File: src/rtl/div_4bit_pkg.sv
// Shared definitions for the arithmetic labs:
// operand width, iteration count and FSM states.
package div_4bit_pkg;

  localparam int DIV_WIDTH = 4;
  localparam int DIV_ITERS = 4;
  localparam int CNT_W     = $clog2(DIV_ITERS);

  typedef enum logic [1:0] {
    IDLE = 2'd0,
    CALC = 2'd1,
    DONE = 2'd2
  } state_t;

endpackage

File: src/rtl/div_4bit_sub.sv
// Trial subtractor for the divider:
// x - y with a borrow-out when x < y.
module sub_5bit #(
  parameter int W = 5
) (
  input  logic [W-1:0] x,
  input  logic [W-1:0] y,
  output logic [W-1:0] d,
  output logic         bout
);

  // widen by one bit so the top bit carries the borrow
  always_comb begin
    {bout, d} = {1'b0, x} - {1'b0, y};
  end

endmodule

File: src/rtl/div_4bit.sv
// Sequential restoring divider, one quotient
// bit per clock, MSB first.
module div_4bit
  import div_4bit_pkg::*;
#(
  parameter int WIDTH = DIV_WIDTH
) (
  input  logic             clk,
  input  logic             rst_n,
  input  logic             start,
  input  logic [WIDTH-1:0] a,
  input  logic [WIDTH-1:0] b,
  output logic             busy,
  output logic             done,
  output logic [WIDTH-1:0] q,
  output logic [WIDTH-1:0] r,
  output logic             div_zero
);

  state_t           state;
  state_t           state_nxt;
  logic [WIDTH-1:0] dvd;
  logic [WIDTH-1:0] dvs;
  logic [WIDTH-1:0] quo;
  logic [WIDTH-1:0] quo_nxt;
  logic [WIDTH:0]   rem;
  logic [WIDTH:0]   shifted;
  logic [WIDTH:0]   diff;
  logic [WIDTH:0]   rem_nxt;
  logic             borrow;
  logic [CNT_W-1:0] cnt;
  logic             last;

  sub_5bit #(
    .W (WIDTH + 1)
  ) u_sub (
    .x    (shifted),
    .y    ({1'b0, dvs}),
    .d    (diff),
    .bout (borrow)
  );

  // one restoring step: shift, trial subtract, keep or restore
  always_comb begin
    shifted = (WIDTH + 1)'({rem, dvd[WIDTH-1]});
    rem_nxt = borrow ? shifted : diff;
    quo_nxt = WIDTH'({quo, ~borrow});
    last    = (cnt == CNT_W'(DIV_ITERS - 1));
  end

  // next-state selection
  always_comb begin
    state_nxt = state;
    case (state)
      IDLE: begin
        if (start) begin
          state_nxt = (b == '0) ? DONE : CALC;
        end
      end
      CALC: begin
        if (last) begin
          state_nxt = DONE;
        end
      end
      DONE:    state_nxt = IDLE;
      default: state_nxt = IDLE;
    endcase
  end

  // state, datapath and registered outputs
  always_ff @(posedge clk) begin
    if (!rst_n) begin
      state    <= IDLE;
      busy     <= 1'b0;
      done     <= 1'b0;
      q        <= '0;
      r        <= '0;
      div_zero <= 1'b0;
      dvd      <= '0;
      dvs      <= '0;
      quo      <= '0;
      rem      <= '0;
      cnt      <= '0;
    end else begin
      state <= state_nxt;
      busy  <= (state_nxt == CALC);
      done  <= (state_nxt == DONE);
      case (state)
        IDLE: begin
          if (start) begin
            if (b != '0) begin
              dvd <= a;
              dvs <= b;
              quo <= '0;
              rem <= '0;
              cnt <= '0;
            end else begin
              q        <= '1;
              r        <= a;
              div_zero <= 1'b1;
            end
          end
        end
        CALC: begin
          dvd <= dvd << 1;
          rem <= rem_nxt;
          quo <= quo_nxt;
          cnt <= cnt + CNT_W'(1);
          if (last) begin
            q        <= quo_nxt;
            r        <= rem_nxt[WIDTH-1:0];
            div_zero <= 1'b0;
          end
        end
        default: ;
      endcase
    end
  end

endmodule
File: config.mk
export PLATFORM = ihp-sg13g2
export DESIGN_NAME = div_4bit
export DESIGN_NICKNAME = d
export VERILOG_FILES = /design/src/rtl/div_4bit_pkg.sv /design/src/rtl/div_4bit_sub.sv /design/src/rtl/div_4bit.sv
export SDC_FILE = /design/constraint.sdc
export NUM_CORES = 1
export LEC_CHECK = 0
export BUFFER_PORTS_ARGS = -buffer_cell sg13g2_buf_2
export CORE_MARGIN = 20
export CORE_UTILIZATION = 60
export CTS_BUF_LIST = sg13g2_buf_4 sg13g2_buf_8
export DETAILED_ROUTE_END_ITERATION = 12
export PLACE_DENSITY = 0.85
export SLEW_MARGIN = 20
export SYNTH_ARGS = -nofsm -noshare
export SYNTH_HDL_FRONTEND = slang
export SYNTH_SLANG_ARGS = --single-unit
File: constraint.sdc
create_clock -name clk -period 3.18 [get_ports clk]
set_clock_uncertainty 0.05 [all_clocks]
set_input_delay 0.318 -clock clk [delete_from_list [all_inputs] [get_ports clk]]
set_output_delay 0.318 -clock clk [all_outputs]
set_load 0.01 [all_outputs]
After elaboration in Yosys (flattened, before gate mapping). Cells that the tools add are included.

Output and inout bits: 11. Flip-flop bits (word level): 30. Bits of input ports: 11.

Bitwise gates (word level): 1. Reductions and logical operators: 7. Add/subtract/negate cells: 2. Multiplexer cells: 29. Equality and inequality tests: 8.

Operator list (count): 2-to-1 mux 4 bit (11); case mux 4 bit (2 select lines) (4); 2-to-1 mux 2 bit (5); != test 2 bit, second input constant (4); case mux 2 bit (2 select lines) (2); 2-to-1 mux 3 bit (2); case mux 3 bit (2 select lines) (1); AND reduction 3 bit (2); subtractor 5 x 4 -> 6 bit (1); == test 2 x 1 -> 1 bit, second input constant (2); == test 2 bit, second input constant (2); zero test 4 bit (1); AND reduction 4 bit (1); nonzero test 4 bit (1); 2-to-1 mux 1 bit (3); adder 2 x 1 -> 2 bit, second input constant (1); zero test 2 bit (1); case mux 1 bit (2 select lines) (1); nonzero test 2 bit (1); inverter 1 bit (1).

Depth between registers and ports, before layout. Gate-level depths: netlist (run 1).

Depth after elaboration: 5. Gate-level depth with buffers: 6. Gate-level depth less buffers: 6.

By module. Synthesis (run 1) repeated with hierarchy kept, for this count alone.

Cell total of the unflattened synthesis: 168. Area total of the unflattened synthesis: 2741.4 µm².

By module, submodules not included: div_4bit (cells an instance 145, area an instance 2481.9 µm², times used 1); sub_5bit (cells an instance 23, area an instance 259.5 µm², times used 1).

Worst setup path after synthesis (run 1). OpenSTA, ideal clock, no wires.

Kind: input -> register. From: input port b[3]. To: register r[2]. Setup time: 123 ps. Data required time: 3007 ps. Setup slack: 1939 ps. Stages on the path: 6. Arrival time: 1069 ps. Cell sequence: nor4_2 nand3_1 a21oi_2 mux2_1 nand2_1 o21ai_1.

Cells in the longest elaborated chain, start to end: 3.

Ends and longest elaborated chain: from (decl) (RTL line div_4bit.sv:12) `input logic [WIDTH-1:0] b,`; nonzero test 4 bit (RTL line div_4bit.sv:91) `if (b != '0) begin`; != test 2 bit (no line); AND reduction 4 bit (no line); to (signal assigned) (RTL line div_4bit.sv:111) `r <= rem_nxt[WIDTH-1:0];`; to (decl) (RTL line div_4bit.sv:16) `output logic [WIDTH-1:0] r,`.

Every way passes these cells. A chain may end at the register's enable or synchronous reset.

Worst setup path in the final report (run 1).
From: register dvs[2]. To: register r[3].

Cells in the longest elaborated chain, start to end: 4.

Ends and longest elaborated chain: from (decl) (RTL line div_4bit.sv:23) `logic [WIDTH-1:0] dvs;`; from (signal assigned) (RTL line div_4bit.sv:80) `dvs <= '0;`; from (signal assigned) (RTL line div_4bit.sv:93) `dvs <= b;`; subtractor 5 x 4 -> 6 bit (RTL line div_4bit_sub.sv:14) `{bout, d} = {1'b0, x} - {1'b0, y};`; 2-to-1 mux 4 bit (RTL line div_4bit.sv:46) `rem_nxt = borrow ? shifted : diff;`; 2-to-1 mux 4 bit (RTL line div_4bit.sv:109) `if (last) begin`; case mux 4 bit (2 select lines) (RTL line div_4bit.sv:88) `case (state)`.

Every way passes these cells. The select of a mux whose other input is x is not followed.

==> results.ini, run 1 <==
[outcome]
status=finished clean

[logic_synthesis]
yosysTopAreaCellShare=0.480
synth_xor_area_frac=0.0102
postSynthAreaPerCell_um2=15.6
ys_ff_latch=28
synthDistinctLibCells=31
syn-instance-count=183
ys_seq_area_frac=0.480
synth_comb_area_leader=simple AND/OR/NAND/NOR gates
synth_mux_area_frac=0.0444
syn_area_um2=2860
synth_area_leaders=dfrbpq_1, a21oi_1, o21ai_1, nor2_1, mux2_1
yosys_warnings=1
synth_top_cell_by_area=dfrbpq_1
synth_compound_area_frac=0.156
synthSimpleGateAreaFrac=0.272

[clock_tree]
cts_tree=done
clock_latency_ns=0.20
clock_sinks=28
htreeDepth=2
clk_pin_slew_worst_paths_ns=0.05
cts-resized-gates=0
postCtsSetupBuffers=0
clockRootBuffer=buf_4
cts_buffers=5
hold_buffers=0
clock_path_buffers=2

[worst_setup_path]
worstSetupPathType=flop to flop
path_max_fanout=8
endpoint_kind=flop
rrSetupSlack_ns=1.80
arrival_ns=1.41
required_ns=3.21
start_kind=flop

[timing]
min_period_ns=1.38
fin_tns_setup_ns=0
max_slew_margin=0.877
rsz0062_at_grt=no
hold_viol=0
timing.final.ws_setup_ns=1.80
final_max_slew_viol_count=0
max_freq_mhz=726
min_period_over_period=0.433
setup_violations=0
drv_fanout=0
worst_pin_slew_ns=0.309
fin_hold_ws_ns=0.259

[pwr]
ir_drop_mv=1.69
cellLeakagePower_nw=81.5
p_per_area_nw_per_um2=212
p_total_mw=0.709

[floorplanning]
tapCellCount=0
io_pins=22
die_x_um=109
start_util=0.648
core-area_um2=4410
die_area_um2=11900
die_h_um=109
rows=17

[job]
cap_viol_max_count=0

[layout]
nNetsFinal=253
drive_gt1_frac=0.129
area_growth_pct=16.7
fillCellCount=206
instances_no_fill=240
fin_util=0.756
antenna_cells=0
final_area_um2=3330

[grt]
grt_antenna_before_repair=0
grt_start_max_net_pins=9
grt-ovfl-total=0
grt_pass1_vias=1426
grt_pass1_wl_um=8990
grt_usage=0.0666

[place]
placed_cell_area_um2=3260
post-place-ws_ns=1.69
io_buffers=21
place_congestion=0.508
hpwl_um=4390
dp_cells=235

[detailed_routing]
drt-wirelength-per-cell_um=23.0
wl_um=5520
routed-wl-metal3_um=2210
wl_metal2_um=3070
via_per_inst=6.26
drc=0
vias=1503
dr.pass1.iters=4
ant_nets=0
drt_iter0_markers=88
dr_wl_metal4_um=248

[min_path]
hp-class=primary input to flop

## placed cells by master, fill, tap and decap left out, drive strengths merged
cell type / n
a21o: 3
a21oi: 22
a221oi: 1
a22oi: 3
and2: 3
and3: 3
and4: 2
buf: 37
dfrbpq: 28
inv: 7
mux2: 7
nand2: 15
nand2b: 4
nand3: 10
nand3b: 4
nand4: 2
nor2: 19
nor2b: 4
nor3: 13
nor4: 4
o21ai: 17
or2: 2
tiehi: 28
xnor2: 2
## layout make-up
class	instances	area (um^2)	share of cell area
sequential	28	1370	0.411
tie	28	203	0.0609
inverter	7	38.1	0.0114
multi-input combinational	140	1380	0.413
timing repair buffer	32	270	0.0811
clock buffer	5	72.6	0.0218
## cell usage after synthesis
master and instances:
or2_1 2, nand2b_1 4, nor2b_2 1, a21o_1 3
nand2_2 1, nand3_1 10, and3_1 3, a21oi_1 21
and4_1 2, inv_1 7, nor3_1 13, nor2_2 1
a22oi_1 3, nand3b_1 4, xnor2_1 2, nor4_2 1
buf_2 2, nor4_1 3, nand2_1 14, nor2b_1 3
buf_4 1, tiehi 1, o21ai_1 17, a221oi_1 1
a21oi_2 1, and2_1 3, nor2_1 18, dfrbpq_1 28
nand4_1 2, mux2_1 7, buf_1 4
## flip-flops by register name, summed over array words and instances (netlist names)
register and cells:
done 1, quo 3, dvd 4, rem 4
state 1, r 4, cnt 2, q 4
div_zero 1, dvs 4
## critical path, cell delays in order, from the launching register on
cell,delay [ns]
dfrbpq_1,0.20
buf_1,0.15
nor2b_1,0.14
o21ai_1,0.07
a221oi_1,0.18
xnor2_1,0.19
mux2_1,0.22
a21oi_1,0.07
## where the power goes
part,switching [mW],internal (mW)
clock network,0.0711,0.0582
registers,0.00852,0.493
logic,0.0478,0.0296
total,0.127,0.581
## metal layers
layer | global-route usage | vias to the layer above | part of all wire
Metal3 | 0.0895 | 42 | 0.40
Metal5 | 0 | - | 0
Metal2 | 0.190 | 704 | 0.55
Metal4 | 0 | 0 | 0.045
Metal1 | - | 757 | -
## cell families after synthesis
family	count (synthesis)
AOI/OAI and AO/OA	46
xor gates and xnor gates	2
buffers and inverters	14
DFF	28
muxes	7
other	1
and+or+nand+nor	85
## worst paths after layout
| kind | start | to | cells past startpoint |
|---|---|---|---|
| worst max register to register | dvs[2] | r[3] | 7 |
| worst max-delay path | dvs[2] | r[3] | 7 |
| worst min-delay path | b[0] | dvs[0] | 3 |
| worst min register to register | dvd[0] | dvd[1] | 2 |
Power figures use the tool's default switching activity.
==> inputs of run 2 (changes only) <==
- CORE_UTILIZATION: 60 -> 59
- PLACE_DENSITY: 0.85 -> 0.83
- clock period: 3.18 -> 1.4 ns (I/O delays scaled with it)
==> run 2 against run 1 <==
Against the previous run:
- non-clock buffer count grew 8
- combinational power grew 140%
- clock power grew 130%
- hold slack lost 0.18 ns
- register-to-register slack lost 1.7 ns
- global-route usage shrank 0.15 points
- setup slack lost 1.7 ns
- critical path depth is the same
- sequential share of layout area shrank 0.73 points
- wire length shrank 0.69%
- maximum frequency grew 4.0%
- die area grew 1.1%
- critical path type unchanged
- largest power group unchanged
- highest routed layer unchanged
==> results.ini, run 2 (synthesized netlist as in run 1, its figures left out) <==
[worst_setup_path]
path_max_fanout=7  ; -1
rrSetupSlack_ns=0.07  ; -1.73 ns
arrival_ns=1.36  ; -0.05 ns
required_ns=1.43  ; -1.78 ns
start_kind=flop
worstSetupPathType=flop to flop
endpoint_kind=flop

[layout]
final_area_um2=3390  ; +1.8%
drive_gt1_frac=0.129  ; -0.000134
nNetsFinal=261  ; +3.2%
multi_input_area_um2=1380  ; unchanged
layout_common_cells=dfrbpq_1, tiehi, buf_2
antenna_cells=0  ; unchanged
fillCellCount=203  ; -1.5%
fin_util=0.764  ; +0.00823
seq_area_um2=1370  ; unchanged
area_growth_pct=18.8

[clock_tree]
hold_buffers=0  ; unchanged
clock_path_buffers=2  ; unchanged
clock_latency_ns=0.20  ; about the same
clk_pin_slew_worst_paths_ns=0.05  ; about the same
clockRootBuffer=buf_4
postCtsSetupBuffers=0  ; unchanged
cts-resized-gates=0  ; unchanged
cts_tree=done
htreeDepth=2  ; unchanged
clock_sinks=28  ; unchanged
cts_buffers=5  ; unchanged

[grt]
grt_antenna_before_repair=0  ; unchanged
grt-ovfl-total=0  ; unchanged
grt_pass1_vias=1465  ; +2.7%
grt_usage=0.0651  ; -0.00150
grt_start_max_net_pins=9  ; unchanged
grt_pass1_wl_um=8900  ; -0.96%

[floorplanning]
tapCellCount=0  ; unchanged
core-area_um2=4440  ; +0.70%
die_h_um=110  ; +0.53%
die_x_um=110  ; +0.53%
die_area_um2=12000  ; +1.1%
io_pins=22  ; unchanged
rows=17  ; unchanged
start_util=0.643  ; -0.00450

[detailed_routing]
dr_wl_metal4_um=417  ; +68%
drc=0  ; unchanged
drt-wirelength-per-cell_um=22.1  ; -3.9%
topRoutingLayerUsed=Metal4
drt_iter0_markers=92  ; +4.5%
via_per_inst=6.06  ; -3.2%
dr.pass1.iters=4  ; unchanged
routed-wl-metal3_um=2140  ; -3.0%
wl_metal2_um=2930  ; -4.6%
wl_um=5490  ; -0.69%
vias=1504  ; +0.067%
ant_nets=0  ; unchanged

[timing]
fin_tns_setup_ns=0  ; unchanged
min_period_over_period=0.947  ; +0.513
min_period_ns=1.33  ; -0.0529 ns
hold_viol=0  ; unchanged
final_max_slew_viol_count=0  ; unchanged
setup_violations=0  ; unchanged
max_slew_margin=0.847  ; -0.0301
max_freq_mhz=755  ; +4.0%
drv_fanout=0  ; unchanged
worst_pin_slew_ns=0.385  ; +0.0755 ns

[job]
cap_viol_max_count=0  ; unchanged

[place]
hpwl_um=4280  ; -2.4%
place_congestion=0.485  ; -4.5%
io_buffers=21  ; unchanged
placed_cell_area_um2=3290  ; +0.89%

[pwr]
p_per_area_nw_per_um2=478  ; +120%
ir_drop_mv=3.56  ; +110%
cellLeakagePower_nw=79.7  ; -2.2%

[min_path]
hp-class=primary input to flop

[outcome]
status=finished clean

run 2: cell count changes in the layout (fill, tap and decap cells not counted), sizes merged:
cell	previous run	this run
buf	37	45
run 2: per-stage QoR:
step	setup WS [ns]	power (mW)	hold slack [ns]	instances
2_1_floorplan	0.246	1.27	0.196	210
3_3_place_gp	0.150	1.32	0.250	239
3_5_place_dp	0.0792	1.33	0.255	239
4_1_cts	0.0689	1.62	0.0720	244
5_1_grt	-0.0363	1.68	0.0637	248
6_report	0.0747	1.62	0.0752	248
run 2: per-layer routing:
| layer | global-route usage | vias to the layer above |
|---|---|---|
| Metal1 | - | 774 |
| Metal2 | 0.173 | 657 |
| Metal3 | 0.0914 | 73 |
| Metal4 | 0.00711 | 0 |
| Metal5 | 0 | - |
run 2: final cells by class:
| cell class | instances | share of cell area |
|---|---|---|
| Clock buffer | 5 | 0.0214 |
| Inverter | 7 | 0.0112 |
| Multi-Input combinational cell | 140 | 0.406 |
| Sequential cell | 28 | 0.404 |
| Tie cell | 28 | 0.0599 |
| Timing Repair Buffer | 40 | 0.0973 |
run 2: worst max-delay path: stages (launching register included):
cell and delay, ns:
dfrbpq_1 0.20, nor2b_2 0.20, o21ai_1 0.14, a22oi_1 0.18, buf_2 0.13, nand2b_1 0.07
and4_1 0.17, a21oi_1 0.08
run 2: worst paths after layout:
kind	startpoint	to	cells after the start
max reg2reg	dvs[0]	rem[1]	7
max	dvs[0]	rem[1]	7
min reg2reg	quo[2]	quo[2]	2
min	b[0]	dvs[0]	3
run 2: report_power, final:
part	total, mW	switching, mW	internal (mW)
sequential	1.14	0.0192	1.12
combinational	0.186	0.112	0.0738
clock	0.296	0.164	0.132
total	1.62	0.295	1.33
